===== src/rtl/johnson4_decoder.sv =====
// ---------------------------------------------------------------------------
// johnson4_decoder
// Receive-side decoder for a 4-bit Johnson-coded bus. Decodes the code to a
// binary index, checks that each sampled transition is a hold or a single
// +1/-1 step (mod 8), tracks count direction and a wrapping position, and
// flags illegal codes / skipped steps with a pulse and a saturating counter.
//
// Ports:
//   clk      in   clock, all state updates on rising edge
//   clear    in   synchronous active-high reset, priority over all inputs
//   en       in   sample qualifier for j_in
//   j_in     in   [3:0] Johnson-coded input
//   idx      out  [2:0] index of last legal code accepted
//   code_ok  out  last sampled code was legal
//   locked   out  decoder is tracking
//   step     out  one-cycle pulse on an accepted +1/-1 step
//   dir      out  direction of last accepted step (1=up, 0=down)
//   pos      out  [POS_W-1:0] wrapping position count
//   err      out  one-cycle pulse on illegal code or skipped step
//   err_cnt  out  [ERR_W-1:0] saturating error count
// ---------------------------------------------------------------------------
module johnson4_decoder #(
    parameter int POS_W = 8,
    parameter int ERR_W = 4
) (
    input  logic             clk,
    input  logic             clear,
    input  logic             en,
    input  logic [3:0]       j_in,
    output logic [2:0]       idx,
    output logic             code_ok,
    output logic             locked,
    output logic             step,
    output logic             dir,
    output logic [POS_W-1:0] pos,
    output logic             err,
    output logic [ERR_W-1:0] err_cnt
);

    typedef enum logic [1:0] {
        IDLE  = 2'd0,
        TRACK = 2'd1,
        FAULT = 2'd2
    } state_t;

    // Returns {legal, index}; illegal codes decode to {0, 0}.
    function automatic logic [3:0] decode_code(input logic [3:0] j);
        case (j)
            4'b0000: decode_code = {1'b1, 3'd0};
            4'b0001: decode_code = {1'b1, 3'd1};
            4'b0011: decode_code = {1'b1, 3'd2};
            4'b0111: decode_code = {1'b1, 3'd3};
            4'b1111: decode_code = {1'b1, 3'd4};
            4'b1110: decode_code = {1'b1, 3'd5};
            4'b1100: decode_code = {1'b1, 3'd6};
            4'b1000: decode_code = {1'b1, 3'd7};
            default: decode_code = {1'b0, 3'd0};
        endcase
    endfunction

    localparam logic [POS_W-1:0] POS_ONE = {{(POS_W-1){1'b0}}, 1'b1};
    localparam logic [ERR_W-1:0] ERR_ONE = {{(ERR_W-1){1'b0}}, 1'b1};

    state_t           state_q, state_d;
    logic [2:0]       idx_q, idx_d;
    logic             code_ok_q, code_ok_d;
    logic             locked_q, locked_d;
    logic             step_q, step_d;
    logic             dir_q, dir_d;
    logic [POS_W-1:0] pos_q, pos_d;
    logic             err_q, err_d;
    logic [ERR_W-1:0] err_cnt_q, err_cnt_d;

    logic [3:0]       dec_s;
    logic             legal_s;
    logic [2:0]       new_idx_s;
    logic [2:0]       delta_s;

    // Next-state and output decode for the IDLE/TRACK/FAULT tracker.
    always_comb begin
        dec_s     = decode_code(j_in);
        legal_s   = dec_s[3];
        new_idx_s = dec_s[2:0];
        // Modulo-8 difference: 1 = up step, 7 = down step, 0 = hold.
        delta_s   = new_idx_s - idx_q;

        state_d   = state_q;
        idx_d     = idx_q;
        code_ok_d = code_ok_q;
        step_d    = 1'b0;
        dir_d     = dir_q;
        pos_d     = pos_q;
        err_d     = 1'b0;

        if (en) begin
            code_ok_d = legal_s;
            case (state_q)
                IDLE, FAULT: begin
                    if (legal_s) begin
                        state_d = TRACK;
                        idx_d   = new_idx_s;
                    end else begin
                        state_d = state_q;
                        err_d   = 1'b1;
                    end
                end
                TRACK: begin
                    if (!legal_s) begin
                        state_d = FAULT;
                        err_d   = 1'b1;
                    end else if (delta_s == 3'd0) begin
                        state_d = TRACK;
                    end else if (delta_s == 3'd1) begin
                        idx_d  = new_idx_s;
                        step_d = 1'b1;
                        dir_d  = 1'b1;
                        pos_d  = pos_q + POS_ONE;
                    end else if (delta_s == 3'd7) begin
                        idx_d  = new_idx_s;
                        step_d = 1'b1;
                        dir_d  = 1'b0;
                        pos_d  = pos_q - POS_ONE;
                    end else begin
                        // Skipped step: idx keeps the last trusted value.
                        state_d = FAULT;
                        err_d   = 1'b1;
                    end
                end
                default: begin
                    state_d = IDLE;
                end
            endcase
        end else begin
            state_d = state_q;
        end

        if (err_d && (err_cnt_q != {ERR_W{1'b1}})) begin
            err_cnt_d = err_cnt_q + ERR_ONE;
        end else begin
            err_cnt_d = err_cnt_q;
        end

        locked_d = (state_d == TRACK);
    end

    // State and registered outputs with synchronous clear.
    always_ff @(posedge clk) begin
        if (clear) begin
            state_q   <= IDLE;
            idx_q     <= 3'd0;
            code_ok_q <= 1'b0;
            locked_q  <= 1'b0;
            step_q    <= 1'b0;
            dir_q     <= 1'b1;
            pos_q     <= {POS_W{1'b0}};
            err_q     <= 1'b0;
            err_cnt_q <= {ERR_W{1'b0}};
        end else begin
            state_q   <= state_d;
            idx_q     <= idx_d;
            code_ok_q <= code_ok_d;
            locked_q  <= locked_d;
            step_q    <= step_d;
            dir_q     <= dir_d;
            pos_q     <= pos_d;
            err_q     <= err_d;
            err_cnt_q <= err_cnt_d;
        end
    end

    assign idx     = idx_q;
    assign code_ok = code_ok_q;
    assign locked  = locked_q;
    assign step    = step_q;
    assign dir     = dir_q;
    assign pos     = pos_q;
    assign err     = err_q;
    assign err_cnt = err_cnt_q;

endmodule


===== config.mk =====
export PLATFORM = ihp-sg13g2
export DESIGN_NAME = johnson4_decoder
export DESIGN_NICKNAME = d
export VERILOG_FILES = /design/src/rtl/johnson4_decoder.sv
export SDC_FILE = /design/constraint.sdc
export NUM_CORES = 1
export LEC_CHECK = 0
export ABC_AREA = 1
export BUFFER_PORTS_ARGS = -buffer_cell sg13g2_buf_2
export CAP_MARGIN = 10
export CORE_MARGIN = 20
export CORE_UTILIZATION = 60
export CTS_CLUSTER_SIZE = 7
export DETAILED_ROUTE_END_ITERATION = 16
export GPL_TIMING_DRIVEN = 0
export PLACE_DENSITY = 0.91
export SYNTH_ARGS = -nofsm -noshare
export SYNTH_HDL_FRONTEND = slang
export SYNTH_SLANG_ARGS = --single-unit

===== constraint.sdc =====
create_clock -name clk -period 3.3 [get_ports clk]
set_input_delay 0.495 -clock clk [delete_from_list [all_inputs] [get_ports clk]]
set_output_delay 0.495 -clock clk [all_outputs]
set_load 0.1 [all_outputs]

**Yosys cells after proc, flatten, opt, wreduce, memory -nomap -nowiden**

Memories as Yosys holds them, arrays and structs flattened.
Index checks and enable logic that the tools add are counted.

- Register bits after elaboration: 22
- ROM bits: 64
- Word-level logic and storage cells: 63
- Memories: 1

- Add/sub/neg operators: 4
- Eq/ne operators: 10
- Muxes and demuxes: 26
- Bitwise logic cells: 4
- Reduce and logical (&&, ||, !) cells: 9

Memory list:

| name | words | bits a word | read ports | clocked after Yosys merged registers in | wr ports | RTL line | RTL |
|---|---|---|---|---|---|---|---|
| (no name shown) | 16 | 4 | 1 | 0 | 0 | 48 | `case (j)` |

Operators with widths:

| cell | count |
|---|---|
| $mux 8 | 2 |
| $mux 3 | 5 |
| $mux 2 | 6 |
| $mux 1 | 10 |
| $add 8x1->8 const B | 1 |
| $sub 8x1->8 const B | 1 |
| $ne 2x2->1 const B | 3 |
| $pmux 3 s2 | 1 |
| $reduce_and 6->1 | 1 |
| $reduce_and 5->1 | 1 |
| $reduce_or 5->1 | 1 |
| $add 4x1->4 const B | 1 |
| $eq 2x1->1 const B | 2 |
| $ne 4x4->1 const B | 1 |
| $not 1->1 | 4 |
| $pmux 2 s2 | 1 |
| $reduce_bool 2->1 | 2 |
| $eq 3x1->1 const B | 1 |
| $eq 3x3->1 const B | 1 |
| $logic_not 3->1 | 1 |
| $ne 3x3->1 const B | 1 |
| $sub 3x3->3 | 1 |
| $eq 2x2->1 const B | 1 |
| $logic_not 2->1 | 1 |
| 3 further kinds | 3 |

**Logic depth before layout (Yosys ltp)**

Gate-level depths: netlist of run 1.
An unclocked memory read counts as a cell.

- Word-level depth: 10
- Depth in mapped cells: 19

**Least setup slack after synthesis of run 1**

OpenSTA, ideal clock, no wires.

- Kind: input to register
- Start: in j_in[3]
- End: reg pos_q[5] (netlist: pos[5])
- Arrival: 1.816 ns
- Slack: 1.360 ns
- Stages: 14
- Cells stage by stage: xor2_1 nand2_1 nand2_1 a21oi_2 xnor2_1 nand2_2 inv_4 nor2_2 nor2_2 nand2b_2 nor2_2 buf_8 o21ai_1 a21oi_2

- Word-level cells in the longest chain between the ends: 5
- Elaborated cells on any way between the ends: 9
- Those cells by class: add/sub: 1; eq/ne: 2; mux: 1; bitwise: 1; reduce/logical: 3; memory: 1

RTL lines:

| element | RTL line | RTL |
|---|---|---|
| start: declaration | 29 | `input logic [3:0] j_in,` |
| $mem_v2 16x4 * | n/a |  |
| $sub 3x3->3 | 85 | `delta_s = new_idx_s - idx_q;` |
| $eq 3x1->1 (tied with other cells) | 113 | `end else if (delta_s == 3'd1) begin` |
| $reduce_bool 2->1 (no line) or $not 1->1 (tied branches) | n/a |  |
| $reduce_and 5->1 (no line) | n/a |  |
| end signal: assignment | 155 | `pos_q <= {POS_W{1'b0}};` |
| end signal: assignment | 165 | `pos_q <= pos_d;` |
| end: declaration | 70 | `logic [POS_W-1:0] pos_q, pos_d;` |

Every way passes the cells marked *; elsewhere a longest branch is shown, timed or not.
A chain may end at the register's enable or synchronous reset.

**Worst setup path after layout of run 1**

- Start: in j_in[1]
- End: reg pos_q[5] (netlist: pos[5])

Same word-level chain as after synthesis.

==> results of run 1 <==
-- sequential cells by signal, summed over array words and instances, names as in the netlist --
name,flops
pos,8
err_cnt,4
idx,3
state_q,2
code_ok,1
dir,1
err,1
locked,1
step,1
-- worst max-delay path by stage --
stage / from / slack [ns] / endpoint / cells past startpoint
2_1_floorplan: j_in[3] / 1.36 / pos[5] / 14
3_3_place_gp: j_in[1] / 1.10 / pos[4] / 15
3_5_place_dp: j_in[1] / 0.76 / pos[5] / 19
4_1_cts: j_in[1] / 0.97 / pos[5] / 19
6_report: j_in[1] / 0.91 / pos[5] / 19
5_1_grt: j_in[3] / 0.76 / pos[5] / 17
-- power by group through the flow --
| stage | clock network [W] | registers, W | logic, W |
|---|---|---|---|
| 2_1_floorplan | 0 | 0.000419 | 0.0000730 |
| 3_3_place_gp | 0 | 0.000384 | 0.000129 |
| 3_5_place_dp | 0 | 0.000385 | 0.000136 |
| 4_1_cts | 0.0000910 | 0.000378 | 0.000136 |
| 5_1_grt | 0.000102 | 0.000378 | 0.000150 |
| 6_report | 0.0000885 | 0.000378 | 0.000138 |
-- worst register-to-register path: cells and delay by family (launching register included) --
kind | cells | stage delay, ns
AOI/OAI and AO/OA | 3 | 0.34
buffers and inverters | 4 | 0.57
DFF | 1 | 0.21
and+or+nand+nor | 8 | 0.86
-- layout make-up --
class | count | area, µm²
multi-input cells | 125 | 1190
clock buffers | 5 | 45.4
fillers | 163 | 905
inverters | 22 | 129
repair buffers | 30 | 265
tie cells | 22 | 160
clock inverters | 2 | 10.9
plain buffers | 3 | 45.4
flip-flops and latches | 22 | 1080
-- per-stage QoR --
| stage | worst slack (ns) | hold WS [ns] | std cells |
|---|---|---|---|
| floorplan | 1.36 | 0.320 | 194 |
| global placement | 1.10 | 0.292 | 220 |
| detailed placement | 0.755 | 0.302 | 224 |
| CTS | 0.970 | 0.322 | 231 |
| global route | 0.761 | 0.343 | 231 |
| finish | 0.912 | 0.318 | 231 |
-- routing by layer --
| layer | routed length [µm] | vias up |
|---|---|---|
| Metal4 | 152 | 2 |
| Metal1 | - | 671 |
| Metal5 | 26 | - |
| Metal2 | 2740 | 534 |
| Metal3 | 1620 | 34 |
-- cell usage after synthesis, drive strengths merged --
master	n
and3	1
a21oi	21
dfrbpq	22
nor3	6
xor2	5
o21ai	16
tiehi	1
nor2	14
nand2b	2
a22oi	1
xnor2	9
and2	1
inv	22
nand2	31
nand4	1
nand3	13
buf	3
nor2b	3
a21o	1
-- cell usage in the layout, fill, tap and decap left out --
master	instances
inv_4	1
a21o_1	1
o21ai_1	16
a22oi_1	1
nor2_2	3
xnor2_1	9
nor2_1	11
buf_4	1
nor2b_1	2
nand2_2	5
xor2_1	5
buf_2	31
a21oi_2	3
dfrbpq_1	22
nand2_1	26
buf_8	1
nand4_1	1
buf_1	5
and3_1	1
nand3_1	13
a21oi_1	18
nor3_1	6
inv_2	2
nand2b_1	1
and2_1	1
tiehi	22
inv_1	21
nor2b_2	1
nand2b_2	1
-- kinds of logic (layout without fill, tap and decap cells) --
family,Yosys count,after routing,synth area share (%)
other cells,1,22,0.296
xor+xnor,14,14,8.28
flops,22,22,43.9
buf+inv,25,62,7.10
compound gates,39,39,15.3
simple gates,72,72,25.1
==> impl_results.md, run 1 <==
- Final nets: ~240
- CTS Sinks: 22
- Synth Cell Area: approximately 2500 µm²
- WHS Path Cells: 2
- Top Family by Delay on Critical Path: simple AND/OR/NAND/NOR gates
- Antenna violations before repair: 0
- Hold path startpoint: code_ok
- Outcome: completed
- Gr ovfl total: 0
- Core Util, Final: approximately 76%
- Routed via count: about 1.2k
- CTS resizes: 0
- Synth top area share: ~44%
- Max-cap violations: 0
- Worst Reg-to-Reg Cells: 15
- CTS Root Cell: buf_2
- Clock latency on the worst-skew pair: 0.20 ns
- Final WL: between 4 and 5 mm
- Critical Path RT: ~3.4 ns
- Total global-route track usage: under 10%
- TritonRoute pass-1 iters: 4
- Sw Share: 26.5%
- Combinational share of power: 22.9%
- R2r endpoint: pos[5]
- DRC: 0
- Reg power frac: between 60 and 70%
- Metal2 Usage GRT: between 10% and 20%
- Worst setup EP type: flop
- Power after layout: a little over 0.0006 W
- Type of origin of the critical path: input pin
- Reg2reg setup slack: between 1 and 1.5 ns
- RSZ-0062 raised after global routing: no
- FP Rows: 16
- Final instance area: just under 3000 µm²
- Total negative slack: 0 ns
- Grt Metal3 use: under 10%
- Pint: ~0.00044 W
- Max-fanout violation count: 0
- Clk slew on worst S/H paths: approximately 0.060 ns
- Die Span X: 104 µm
- Critical-path cell list: buf_2 -> inv_2 -> nand3_1 -> nand2_1 -> nand2_2 -> nand2_1 -> nand2_1 -> a21oi_1 -> nand2_2 -> buf_1 -> inv_4 -> nor2_2 -> nor2_2 -> nand2b_2 -> nor2_2 -> buf_8 -> buf_1 -> o21ai_1 -> a21oi_2
- ANT cells: 0
- Skew final: between 0.01 and 0.015 ns
- Half-perimeter wire length after placement: approximately 3.8 mm
- Register bit total from synthesis: 22
- Seq/Total Area, Yosys: approximately 44%
- Tap cell count: 0
- # IOs: 27
- GPL Wtd Cong: a little under 0.5
- Share of layout cells above drive strength 1: a little over a fifth
- Cell taking the most area after synthesis: dfrbpq_1
- Netlist cell types: 28
- Hold Path End: code_ok
- Tmin final: 2.39 ns
- # hold bufs at CTS: 0
- IO Port Bufs: 26
- Max Buffers Root-to-Sink: 2
- Peak supply drop: ~0.0025 V
- Max Slew Vio Count: 0
- Initial core utilization: approximately 64%
- Main area contributors after synthesis: dfrbpq_1, nand2_1, a21oi_1
- FF-to-FF Start: idx[1]
- First-pass GRT wire length: about 7.6 mm
- Crit path largest cell delay: roughly 0.19 ns
- Post-CTS setup buffer count: 0
- Metal4 Use GR: 0%
- Synth Area per Inst: between 10 and 15 µm²
- Die height: ~100 µm
- Max FO, Critical Path: 8
- H-tree Lvls: 2
- TritonCTS buffer count: 5
- Bufs and invs on worst path: 6
- Placed instance area: around 2900 µm²
- Rel. slew slack: 87.6%
- Crit Path Category: input pin to flop
- Vias in the first global route: 1,226
- PD cells: ~210 nW/µm²
- FMAX: about 0.42 GHz
- Slowest cell on crit path: buf_1
- Iter 0 DRT Violations: 87
- Fin crit share: between 70% and 80%
- Worst min-delay path class: flop to flop
- Leakage: between 70 and 80 nW
- GR peak layer: Metal2
- Pin count of the biggest net entering global routing: 9
- YS warnings: 1
- Post-synthesis cell count: around 170
- CTS tree: built
- WL per Instance: 19.6 µm
- Routed Antenna Nets: 0
- Final Setup Violations: 0
- Clock share of power: 14.6%
- Die ar.: between 10,000 and 15,000 µm²
- Critical Path AT: 2.46 ns
- Worst-margin pin slew: between 0.3 and 0.4 ns
- Area Overhead vs Synth: 19.3%
- NetSw: 0.000160 W
- Core area: between 3000 and 4000 µm²
- Vias/cell: approximately 5.4
- Hold Violations, Final: 0
(Power assumes the default switching activity.)
==> inputs of run 2 (changes only) <==
--- a/config.mk
+++ b/config.mk
@@ -9,11 +9,11 @@
 export BUFFER_PORTS_ARGS = -buffer_cell sg13g2_buf_2
 export CAP_MARGIN = 10
 export CORE_MARGIN = 20
-export CORE_UTILIZATION = 60
+export CORE_UTILIZATION = 56
 export CTS_CLUSTER_SIZE = 7
 export DETAILED_ROUTE_END_ITERATION = 16
 export GPL_TIMING_DRIVEN = 0
-export PLACE_DENSITY = 0.91
+export PLACE_DENSITY = 0.86
 export SYNTH_ARGS = -nofsm -noshare
 export SYNTH_HDL_FRONTEND = slang
 export SYNTH_SLANG_ARGS = --single-unit
==> constraint.sdc (replaced) <==
create_clock -name clk -period 2.35 [get_ports clk]
set_input_delay 0.3525 -clock clk [delete_from_list [all_inputs] [get_ports clk]]
set_output_delay 0.3525 -clock clk [all_outputs]
set_load 0.1 [all_outputs]
==> run 2 against run 1 <==
Effect of this change: count of clock-buffer cells in the layout unchanged; core utilization down 2.6 points; largest power group unchanged; highest routed layer is now Metal4; final area up 0.25%; largest cell class unchanged; clock skew up 0.0016 ns; worst setup slack worse by 0.66 ns.
==> impl_results.md, run 2 (synthesis results as in run 1) <==
- Outcome: completed (unchanged)
- Critical Path AT: 2.18 ns (was 2.46 ns)
- Final Setup Violations: 0 (unchanged)
- Iter 0 DRT Violations: 54 (was 87)
- Die height: 106 µm (was 104 µm)
- Worst min-delay path class: flop to flop (unchanged)
- Die ar.: 11,300 µm² (was 10,800 µm²)
- Hold Violations, Final: 0 (unchanged)
- CTS tree: built (unchanged)
- H-tree Lvls: 2 (unchanged)
- Core area: 3980 µm² (was 3830 µm²)
- Worst-margin pin slew: 0.285 ns (was 0.311 ns)
- Max Slew Vio Count: 0 (unchanged)
- Share of layout cells above drive strength 1: 21.1% (was 21.2%)
- Final instance area: 2930 µm² (about the same)
- TritonCTS buffer count: 5 (unchanged)
- FMAX: around 0.48 GHz
- Core Util, Final: 73.8% (was 76.4%)
- Number of flip-flops in the largest register: 8 (unchanged)
- Hold Path End: dir (was code_ok)
- CTS Sinks: 22 (unchanged)
- Crit path setup slack, layout: 0.250 ns (was 0.912 ns)
- Pin count of the biggest net entering global routing: 9 (unchanged)
- Peak supply drop: 0.00242 V (was 0.00249 V)
- IO Port Bufs: 26 (unchanged)
- Routed via count: 1,246 (was 1,241)
- Max-fanout violation count: 0 (unchanged)
- Fin crit share: between 80% and 90%
- Tap cell count: 0 (unchanged)
- Pre-CTS WS: -0.0574 ns (was 0.755 ns)
- Metal2 Usage GRT: 16.3% (was 18.9%)
- Vias in the first global route: 1,219 (was 1,226)
- Max-cap violations: 0 (unchanged)
- Non-filler cells, final: 232 (was 231)
- Reg2reg setup slack: 0.41 ns (was 1.18 ns)
- Metal3 routed WL: 1.63 mm (was 1.62 mm)
- WL per Instance: 18.8 µm (was 19.6 µm)
- FP Rows: 16 (unchanged)
- Dpl cells: 224 (unchanged)
- # hold bufs at CTS: 0 (unchanged)
- GPL Wtd Cong: 0.492 (was 0.489)
- Max FO, Critical Path: 8 (unchanged)
- # IOs: 27 (unchanged)
- First-pass GRT wire length: 7.09 mm (was 7.55 mm)
- Routed Antenna Nets: 0 (unchanged)
- FF-to-FF Start: idx[1] (unchanged)
- Tmin final: 2.10 ns
- Total negative slack: 0 ns (unchanged)
- Most frequent cells in the layout: buf_2, nand2_1, dfrbpq_1, tiehi, inv_1 (unchanged)
- Post-CTS setup buffer count: 0 (unchanged)
- Critical Path RT: 2.43 ns (was 3.37 ns)
- RSZ-0062 raised after global routing: no (unchanged)
- Half-perimeter wire length after placement: 3.55 mm (was 3.76 mm)
- Max Buffers Root-to-Sink: 2 (unchanged)
- WHS Path Cells: 2 (unchanged)
- Area Overhead vs Synth: 19.6% (was 19.3%)
- Vias/cell: 5.37 (about the same)
- Die Span X: 106 µm (was 104 µm)
- CTS resizes: 0 (unchanged)
- GR peak layer: Metal2 (unchanged)
- Skew final: 0.0129 ns (was 0.0113 ns)
- Antenna violations before repair: 0 (unchanged)
- Initial core utilization: 61.7% (was 64.0%)
- Hold path startpoint: dir (was code_ok)
- Commonest non-fill, non-tap cell in the layout: buf_2 (unchanged)
- Type of origin of the critical path: input pin (unchanged)
- Worst setup EP type: flop (unchanged)
- PD cells: 289 nW/µm² (was 207 nW/µm²)
- TritonRoute pass-1 iters: 4 (unchanged)
- Gr ovfl total: 0 (unchanged)
- R2r endpoint: pos[5] (unchanged)
- Metal4 Use GR: 0% (unchanged)
- Filler Cells Inserted: 195 (was 163)
- Leakage: 80.6 nW (was 75.0 nW)
- CTS Root Cell: buf_2 (unchanged)
- Grt Metal3 use: 8.10% (was 8.01%)
- Metal4 wire len: 170 µm (was 152 µm)
- Total global-route track usage: 5.82% (was 6.35%)
- Final WL: 4.37 mm (was 4.54 mm)
- Placed instance area: 2870 µm² (unchanged)
- Clk slew on worst S/H paths: 0.07 ns (was 0.06 ns)
- Crit Path Category: input pin to flop (unchanged)
- Clock latency on the worst-skew pair: 0.21 ns (was 0.20 ns)
- Final nets: 239 (was 238)
- Rel. slew slack: 88.6% (was 87.6%)
- Worst Reg-to-Reg Cells: 15 (unchanged)
- Metal2 wire length: 2.56 mm (was 2.74 mm)
- ANT cells: 0 (unchanged)
- DRC: 0 (unchanged)
[run 2: cell count changes in the layout (fill, tap and decap cells not counted)]
cell | previous run | this run
buf_1 | 5 | 6
[run 2: critical path, stage by stage]
cell	delay [ns]
buf_2	0.08
xor2_1	0.11
nand2_1	0.11
nand2_1	0.10
nand3_1	0.13
a21oi_1	0.19
nand2_2	0.11
buf_1	0.19
inv_4	0.07
nor2_2	0.04
nor2_2	0.07
nand2b_2	0.08
nor2_2	0.09
buf_8	0.09
buf_1	0.18
o21ai_1	0.11
a21oi_2	0.07
[run 2: routing by layer]
metal   part of all wire [%]  vias to the layer above
Metal1                     -                      678
Metal2                    59                      530
Metal3                    37                       38
Metal4                   3.9                        0
Metal5                     0                        -
[run 2: metrics by stage]
step	power (W)	hold WS, ns
4_1_cts	0.000851	0.314
6_report	0.000849	0.314
5_1_grt	0.000885	0.332
2_1_floorplan	0.000691	0.320
3_3_place_gp	0.000721	0.290
3_5_place_dp	0.000730	0.291
[run 2: area by class of cell]
| cell class | instances | area [µm²] | area share, % |
|---|---|---|---|
| timing repair buffer | 31 | 272 | 9.28 |
| clock inverter | 2 | 10.9 | 0.371 |
| tie | 22 | 160 | 5.44 |
| buffer | 3 | 45.4 | 1.55 |
| sequential | 22 | 1080 | 36.7 |
| multi-input combinational | 125 | 1190 | 40.7 |
| clock buffer | 5 | 45.4 | 1.55 |
| inverter | 22 | 129 | 4.39 |
[run 2: how the worst max path moves through the flow]
stage                  from  endpoint  slack (ns)
finish              j_in[3]    pos[5]        0.25
global route        j_in[1]    pos[5]         0.1
CTS                 j_in[1]    pos[5]        0.16
detailed placement  j_in[1]    pos[5]       -0.06
global placement    j_in[1]    pos[4]        0.28
floorplan            idx[1]    pos[5]        0.43
[run 2: power by group]
part	switching (W)	internal (W)
registers	0.00000809	0.000522
clock network	0.0000806	0.0000451
logic	0.000137	0.0000562
